<file path="config.mk">
export PLATFORM = ihp-sg13g2
export DESIGN_NAME = multicycle_control
export DESIGN_NICKNAME = d
export VERILOG_FILES = /design/src/rtl/mc_pkg.sv /design/src/rtl/mc_out_decode.sv /design/src/rtl/multicycle_control.sv
export SDC_FILE = /design/constraint.sdc
export NUM_CORES = 1
export LEC_CHECK = 0
export BUFFER_PORTS_ARGS = -buffer_cell sg13g2_buf_4
export CAP_MARGIN = 20
export CELL_PAD_IN_SITES_DETAIL_PLACEMENT = 0
export CELL_PAD_IN_SITES_GLOBAL_PLACEMENT = 1
export CORE_MARGIN = 25
export CORE_UTILIZATION = 44
export DETAILED_ROUTE_END_ITERATION = 8
export HOLD_SLACK_MARGIN = 0.12
export PLACE_DENSITY_LB_ADDON = 0.2
export SYNTH_ARGS = -nofsm -noshare
export SYNTH_HDL_FRONTEND = slang
export SYNTH_HIERARCHICAL = 1
export SYNTH_SLANG_ARGS = --single-unit
</file>
<file path="constraint.sdc">
create_clock -name clk -period 3.45 [get_ports clk]
set_input_delay 0.345 -clock clk [delete_from_list [all_inputs] [get_ports clk]]
set_output_delay 0.345 -clock clk [all_outputs]
set_load 0.05 [all_outputs]
</file>
<file path="src/rtl/mc_pkg.sv">
// Shared encodings for the multicycle datapath controller.
package mc_pkg;

    localparam int unsigned STATE_W  = 4;
    localparam int unsigned OPCODE_W = 6;

    localparam logic [STATE_W-1:0] S_FETCH     = 4'd0;
    localparam logic [STATE_W-1:0] S_DECODE    = 4'd1;
    localparam logic [STATE_W-1:0] S_MEM_ADDR  = 4'd2;
    localparam logic [STATE_W-1:0] S_MEM_READ  = 4'd3;
    localparam logic [STATE_W-1:0] S_MEM_WB    = 4'd4;
    localparam logic [STATE_W-1:0] S_MEM_WRITE = 4'd5;
    localparam logic [STATE_W-1:0] S_R_EXEC    = 4'd6;
    localparam logic [STATE_W-1:0] S_R_WB      = 4'd7;
    localparam logic [STATE_W-1:0] S_BRANCH    = 4'd8;
    localparam logic [STATE_W-1:0] S_JUMP      = 4'd9;
    localparam logic [STATE_W-1:0] S_ADDI_EXEC = 4'd10;
    localparam logic [STATE_W-1:0] S_ADDI_WB   = 4'd11;
    localparam logic [STATE_W-1:0] S_HALT      = 4'd12;

    localparam logic [OPCODE_W-1:0] OP_RTYPE = 6'b000000;
    localparam logic [OPCODE_W-1:0] OP_LW    = 6'b100011;
    localparam logic [OPCODE_W-1:0] OP_SW    = 6'b101011;
    localparam logic [OPCODE_W-1:0] OP_BEQ   = 6'b000100;
    localparam logic [OPCODE_W-1:0] OP_J     = 6'b000010;
    localparam logic [OPCODE_W-1:0] OP_ADDI  = 6'b001000;

    localparam logic [1:0] SRCB_REG   = 2'b00;
    localparam logic [1:0] SRCB_FOUR  = 2'b01;
    localparam logic [1:0] SRCB_IMM   = 2'b10;
    localparam logic [1:0] SRCB_SHIMM = 2'b11;

    localparam logic [1:0] ALUOP_ADD   = 2'b00;
    localparam logic [1:0] ALUOP_SUB   = 2'b01;
    localparam logic [1:0] ALUOP_FUNCT = 2'b10;

    localparam logic [1:0] PCSRC_ALU    = 2'b00;
    localparam logic [1:0] PCSRC_ALUOUT = 2'b01;
    localparam logic [1:0] PCSRC_JUMP   = 2'b10;

    // Full control word driven toward the datapath.
    typedef struct packed {
        logic       mem_read;
        logic       mem_write;
        logic       ir_write;
        logic       i_or_d;
        logic       reg_write;
        logic       reg_dst;
        logic       mem_to_reg;
        logic       alu_src_a;
        logic [1:0] alu_src_b;
        logic [1:0] alu_op;
        logic [1:0] pc_source;
        logic       pc_en;
        logic       halted;
    } ctrl_t;

endpackage

</file>
<file path="src/rtl/mc_out_decode.sv">
// Moore output decode: state -> control word, with FETCH gated by mem_ready
// and the branch PC load gated by the ALU zero flag.
module mc_out_decode
    import mc_pkg::*;
(
    input  logic [3:0] state_i,
    input  logic       mem_ready_i,
    input  logic       zero_i,
    output ctrl_t      ctrl_o
);

    logic pc_write;
    logic pc_write_cond;

    // Per-state control values; everything not named for a state stays 0.
    always_comb begin
        ctrl_o        = '0;
        pc_write      = 1'b0;
        pc_write_cond = 1'b0;
        case (state_i)
            S_FETCH: begin
                ctrl_o.mem_read  = 1'b1;
                ctrl_o.ir_write  = mem_ready_i;
                ctrl_o.alu_src_b = SRCB_FOUR;
                ctrl_o.alu_op    = ALUOP_ADD;
                ctrl_o.pc_source = PCSRC_ALU;
                pc_write         = mem_ready_i;
            end
            S_DECODE: begin
                ctrl_o.alu_src_b = SRCB_SHIMM;
                ctrl_o.alu_op    = ALUOP_ADD;
            end
            S_MEM_ADDR: begin
                ctrl_o.alu_src_a = 1'b1;
                ctrl_o.alu_src_b = SRCB_IMM;
                ctrl_o.alu_op    = ALUOP_ADD;
            end
            S_MEM_READ: begin
                ctrl_o.mem_read = 1'b1;
                ctrl_o.i_or_d   = 1'b1;
            end
            S_MEM_WB: begin
                ctrl_o.reg_write  = 1'b1;
                ctrl_o.mem_to_reg = 1'b1;
            end
            S_MEM_WRITE: begin
                ctrl_o.mem_write = 1'b1;
                ctrl_o.i_or_d    = 1'b1;
            end
            S_R_EXEC: begin
                ctrl_o.alu_src_a = 1'b1;
                ctrl_o.alu_src_b = SRCB_REG;
                ctrl_o.alu_op    = ALUOP_FUNCT;
            end
            S_R_WB: begin
                ctrl_o.reg_write = 1'b1;
                ctrl_o.reg_dst   = 1'b1;
            end
            S_BRANCH: begin
                ctrl_o.alu_src_a = 1'b1;
                ctrl_o.alu_src_b = SRCB_REG;
                ctrl_o.alu_op    = ALUOP_SUB;
                ctrl_o.pc_source = PCSRC_ALUOUT;
                pc_write_cond    = 1'b1;
            end
            S_JUMP: begin
                ctrl_o.pc_source = PCSRC_JUMP;
                pc_write         = 1'b1;
            end
            S_ADDI_EXEC: begin
                ctrl_o.alu_src_a = 1'b1;
                ctrl_o.alu_src_b = SRCB_IMM;
                ctrl_o.alu_op    = ALUOP_ADD;
            end
            S_ADDI_WB: begin
                ctrl_o.reg_write = 1'b1;
            end
            S_HALT: begin
                ctrl_o.halted = 1'b1;
            end
            default: ;
        endcase
        ctrl_o.pc_en = pc_write | (pc_write_cond & zero_i);
    end

endmodule

</file>
<file path="src/rtl/multicycle_control.sv">
// Multicycle MIPS-style control unit: state register, next-state logic and
// retired-instruction counter; output decode lives in mc_out_decode.
module multicycle_control
    import mc_pkg::*;
#(
    parameter int unsigned CNT_W = 16
) (
    input  logic             clk,
    input  logic             rst,
    input  logic [5:0]       opcode,
    input  logic             zero,
    input  logic             mem_ready,
    output logic             mem_read,
    output logic             mem_write,
    output logic             ir_write,
    output logic             i_or_d,
    output logic             reg_write,
    output logic             reg_dst,
    output logic             mem_to_reg,
    output logic             alu_src_a,
    output logic [1:0]       alu_src_b,
    output logic [1:0]       alu_op,
    output logic [1:0]       pc_source,
    output logic             pc_en,
    output logic             halted,
    output logic [3:0]       state,
    output logic [CNT_W-1:0] retired
);

    logic [STATE_W-1:0] state_q;
    logic [STATE_W-1:0] state_d;
    logic [CNT_W-1:0]   retired_q;
    logic [CNT_W-1:0]   retired_d;
    logic               retire_c;
    ctrl_t              ctrl_raw;
    ctrl_t              ctrl_gated;

    // Next state and end-of-instruction detection.
    always_comb begin
        state_d  = state_q;
        retire_c = 1'b0;
        case (state_q)
            S_FETCH: begin
                if (mem_ready) state_d = S_DECODE;
            end
            S_DECODE: begin
                case (opcode)
                    OP_RTYPE:     state_d = S_R_EXEC;
                    OP_LW, OP_SW: state_d = S_MEM_ADDR;
                    OP_BEQ:       state_d = S_BRANCH;
                    OP_J:         state_d = S_JUMP;
                    OP_ADDI:      state_d = S_ADDI_EXEC;
                    default:      state_d = S_HALT;
                endcase
            end
            S_MEM_ADDR: begin
                state_d = (opcode == OP_LW) ? S_MEM_READ : S_MEM_WRITE;
            end
            S_MEM_READ: begin
                if (mem_ready) state_d = S_MEM_WB;
            end
            S_MEM_WB: begin
                state_d  = S_FETCH;
                retire_c = 1'b1;
            end
            S_MEM_WRITE: begin
                if (mem_ready) begin
                    state_d  = S_FETCH;
                    retire_c = 1'b1;
                end
            end
            S_R_EXEC:    state_d = S_R_WB;
            S_ADDI_EXEC: state_d = S_ADDI_WB;
            S_R_WB, S_BRANCH, S_JUMP, S_ADDI_WB: begin
                state_d  = S_FETCH;
                retire_c = 1'b1;
            end
            S_HALT:  state_d = S_HALT;
            default: state_d = S_HALT;
        endcase
        retired_d = retire_c ? retired_q + CNT_W'(1) : retired_q;
    end

    // State and counter registers with synchronous active-low reset.
    always_ff @(posedge clk) begin
        if (!rst) begin
            state_q   <= S_FETCH;
            retired_q <= '0;
        end else begin
            state_q   <= state_d;
            retired_q <= retired_d;
        end
    end

    mc_out_decode u_out_decode (
        .state_i     (state_q),
        .mem_ready_i (mem_ready),
        .zero_i      (zero),
        .ctrl_o      (ctrl_raw)
    );

    // Reset forces every control output quiet, independent of state.
    assign ctrl_gated = rst ? ctrl_raw : '0;

    assign mem_read   = ctrl_gated.mem_read;
    assign mem_write  = ctrl_gated.mem_write;
    assign ir_write   = ctrl_gated.ir_write;
    assign i_or_d     = ctrl_gated.i_or_d;
    assign reg_write  = ctrl_gated.reg_write;
    assign reg_dst    = ctrl_gated.reg_dst;
    assign mem_to_reg = ctrl_gated.mem_to_reg;
    assign alu_src_a  = ctrl_gated.alu_src_a;
    assign alu_src_b  = ctrl_gated.alu_src_b;
    assign alu_op     = ctrl_gated.alu_op;
    assign pc_source  = ctrl_gated.pc_source;
    assign pc_en      = ctrl_gated.pc_en;
    assign halted     = ctrl_gated.halted;
    assign state      = state_q;
    assign retired    = retired_q;

endmodule

</file>
* Word level (Yosys, flattened, before mapping)
Index checks and enable logic that the tools add are counted.
** Word-level totals
- Register bits :: 20
- Bits of input ports :: 10
- Logic and storage cells :: 57
** Cells by class
- $add $sub $neg :: 1
- Equality and inequality tests :: 20
- Muxes and demuxes :: 22
- Bitwise gates (word level) :: 2
- Reduce and logical (&&, ||, !) cells :: 10
** Operator list (count)
- case mux 4 bit (5 select lines) :: 2
- case mux 4 bit (8 select lines) :: 1
- == test 4 bit (second input constant) :: 5
- adder 16 x 1 -> 16 bit (second input constant) :: 1
- == test 4 x 3 -> 1 bit (second input constant) :: 4
- two-way mux 16 bit :: 1
- == test 6 bit (second input constant) :: 2
- two-way mux 4 bit :: 3
- two-way mux 1 bit :: 11
- == test 4 x 2 -> 1 bit (second input constant) :: 2
- OR reduction 2 bit :: 4
- == test 6 x 2 -> 1 bit (second input constant) :: 1
- == test 6 x 3 -> 1 bit (second input constant) :: 1
- == test 6 x 4 -> 1 bit (second input constant) :: 1
- logical NOT 6 bit :: 1
- != test 2 bit (second input constant) :: 3
- OR reduction 5 bit :: 1
- == test 4 x 1 -> 1 bit (second input constant) :: 1
- logical NOT 4 bit :: 1
- case mux 1 bit (2 select lines) :: 2
- case mux 2 bit (2 select lines) :: 1
- OR reduction 4 bit :: 1
- two-way mux 3 bit :: 1
- AND reduction 3 bit :: 1
- other kinds (3) :: 3

* Longest topological paths before layout
- Depth in word-level cells :: 5
- Mapped depth :: 6

* By module
Netlist, hierarchy kept.
** Modules (own cells, without submodules)
- multicycle_control :: times used 1, cells each 163, area an instance 2438.5 µm²
- mc_out_decode :: times used 1, cells each 33, area an instance 353.8 µm²

* Worst setup path before layout
OpenSTA, ideal clock, no wires.
- Path kind :: flip-flop to output port
- Start :: register state_q[3], in the netlist state[3]
- End :: output port alu_op[0]
- Arrival time :: 1.030 ns
- Slack :: 2.075 ns
- Cell stages (with the launch flop) :: 5
- Cells stage by stage :: dfrbpq_1 -> nand2_1 -> nor3_1 -> buf_1 -> and2_1
** RTL lines
- start, declared :: RTL line multicycle_control.sv:30 : logic [STATE_W-1:0] state_q;
- start signal, assigned :: RTL line multicycle_control.sv:90 : state_q <= state_d;
- end, declared :: RTL line multicycle_control.sv:22 : output logic [1:0] alu_op,

==> results_dict.tcl <==
set metrics [dict create \
    syn_area_per_cell_sq_um 14.2 \
    port_buffers 45 \
    cts_hold_buf 0 \
    wl_per_cell_um 20.8 \
    yosys-mux-area-fraction_pct 0.650 \
    outcome "completed" \
    path_depth 5 \
    hold_viol 0 \
    p_leak_nw 167 \
    dieArea_sq_mm 0.0168 \
    hpwlAfterDp_um 4740 \
    post_dp_cell_area_sq_mm 0.00352 \
    cts_repair_resize_count 0 \
    grt_pass1_vias 1556 \
    clk_pin_slew_ns 0.04 \
    finalWirelength_um 5630 \
    cts_buffers 5 \
    cts.sink_count 20 \
    reg2reg_to "retired[2]" \
    yosys.area_share.simple_pct 38.9 \
    postCtsSetupBuffers 0 \
    final_area_sq_mm 0.00359 \
    r2r_setup_slack_ns 2.10 \
    ys_seq_area_share_pct 35.1 \
    ys_top_cells_by_area "dfrbpq_1 35%, and2_1 8.4%, nor2_1 6.2%, xor2_1 4.7%, xnor2_1 3.6%" \
    io_pins 46 \
    diodes 0 \
    min_period_ns 1.40 \
    grt_pass1_wl_um 9390 \
    initial_utilization_pct 46.6 \
    core_sq_mm 0.00599 \
    synthXorXnorAreaFrac_pct 8.32 \
    root_buffer "buf_4" \
    syn_inst 196 \
    slew_viol_final 0 \
    rsz0062_at_grt "no" \
    synth_top_cell_by_area "dfrbpq_1" \
    remaining_drc_errors 0 \
    ir_drop_v 0.00286 \
    worst_pin_slew_ns 0.215 \
    post-route-period-util_pct 40.6 \
    fin_skew_ns 0.00261 \
    hold_path.class "primary input to flip-flop" \
    required_ns 3.11 \
    firstDrtPassIters 4 \
    crit_start "state[1]" \
    drv_fanout 0 \
    top_layer "Metal5" \
    wl_metal3_um 2420 \
    drv_cap 0 \
    dr_total_vias 1445 \
    track_usage_pct 4.68 \
    tritoncts "done" \
    num_rows 20 \
    timing.rr.start "state[0]" \
    cpPeakStageDelay_ns 0.28 \
    finalSetupViolCount 0 \
    setup_tns_ns 0 \
    crit_path_end_kind "output pin" \
    drtIter0Drc 36 \
    yosysUniqueCellTypes 33 \
    max_freq_mhz 714 \
    synth_compound_area_share_pct 8.44 \
    vias_per_cell 5.35 \
    metal2_length_um 3150 \
    antenna_found_initial 0 \
    layout-drive-gt1-share_pct 21.5 \
    path_buf_inv 2 \
    cp_top_family "buffers and inverters" \
    grt_overflow_total 0 \
    utilization_pct 59.9 \
    power.total_w 0.000971 \
    taps 0 \
    gp_congestion 0.513 \
    ys_ff_latch 20 \
    cts-htree-levels 2 \
    clock_path_buffers 2 \
    crit_slowest_cell "dfrbpq_1" \
    worstPathCellList "buf_1 > nand2_1 > o21ai_1 > and2_1 > buf_4" \
    cp-start-kind "flip-flop" \
    power.density_mw_per_mm2 271 \
    netlist_area_sq_mm 0.00279 \
    clock_latency_ns 0.18 \
    r2r_cells 8 \
    crit_end "reg_write" \
    cp_max_fo 8 \
    cp.arrival_ns 1.06 \
    path_class "flip-flop to output pin" \
    ant_nets 0 \
    ys.flop_type "dfrbpq_1" \
    synthesis.yosys.warnings 4 \
    finalNetCount 282 \
    fp.dieH_um 130 \
    die_w_um 130 \
    grt_max_degree 9 \
    slew_headroom_pct 91.4 \
    dr_wl_metal4_um 49 \
    syn2layout_area_growth_pct 28.5 \
    synth_comb_area_leader "simple AND/OR/NAND/NOR gates" \
    synth_top_area_share_pct 35.1 \
]
## flip-flops by register name, indices dropped and copies added, names as in the netlist
signal,cells
state,4
retired,16
## cell usage after synthesis (4+ instances only)
cell / instances
xor2_1: 9
nor2_1: 24
buf_8: 4
nand4_1: 9
and2_1: 26
nor3_1: 8
dfrbpq_1: 20
nand3_1: 8
inv_1: 7
o21ai_1: 11
xnor2_1: 7
nor4_1: 7
a21oi_1: 5
buf_1: 5
and4_1: 6
nand2_1: 10
## placed cells by master, fill, tap and decap left out, drive strengths merged, types with 7 or more instances in the layout
| cell | count |
|---|---|
| nor4 | 7 |
| nor2 | 27 |
| dfrbpq | 20 |
| xnor2 | 7 |
| inv | 9 |
| nand2 | 10 |
| buf | 65 |
| xor2 | 9 |
| nand3 | 8 |
| and2 | 26 |
| nand4 | 9 |
| nor3 | 8 |
| tiehi | 20 |
| o21ai | 11 |
## per-layer routing
layer	global-route usage, %	up-vias
Metal1	-	816
Metal2	11.5	621
Metal3	7.50	6
Metal5	0	-
Metal4	0.159	2
## logic make-up (layout without fill, tap and decap cells)
family / Yosys count / in the layout
multiplexers: 1 / 1
AND/OR/NAND/NOR: 116 / 116
XOR/XNOR: 16 / 16
flip-flops: 20 / 20
AO/OA/AOI/OAI: 23 / 23
other: 1 / 20
buffers and inverters: 19 / 74
## layout make-up
type / count / area [sq um]
fill: 353 / 2400
tie: 20 / 145
multi-input combinational: 156 / 1570
inverter: 9 / 56.2
clock buffer: 5 / 72.6
sequential: 20 / 980
timing repair buffer: 60 / 762
## power by group
group          switching [W]  internal [W]
registers          0.0000292      0.000350
logic               0.000301      0.000190
clock network      0.0000482     0.0000532
total               0.000379      0.000593
## stage by stage
stage / std cells / hold slack (ns) / setup slack (ns)
3_3_place_gp: 265 / 0.318 / 2.07
5_1_grt: 270 / 0.330 / 1.90
6_report: 270 / 0.329 / 2.05
2_1_floorplan: 215 / 0.441 / 2.08
3_5_place_dp: 265 / 0.323 / 2.06
4_1_cts: 270 / 0.327 / 2.02
## worst min-delay path by stage
| stage | from | endpoint | depth (start not counted) |
|---|---|---|---|
| final | rst | retired[14] | 2 |
| after global routing | rst | retired[14] | 2 |
| after CTS | rst | retired[14] | 2 |
| after detailed placement | retired[12] | retired[12] | 2 |
| after global placement | retired[12] | retired[12] | 2 |
| after floorplan | rst | retired[12] | 2 |
(Power assumes the default switching activity.)
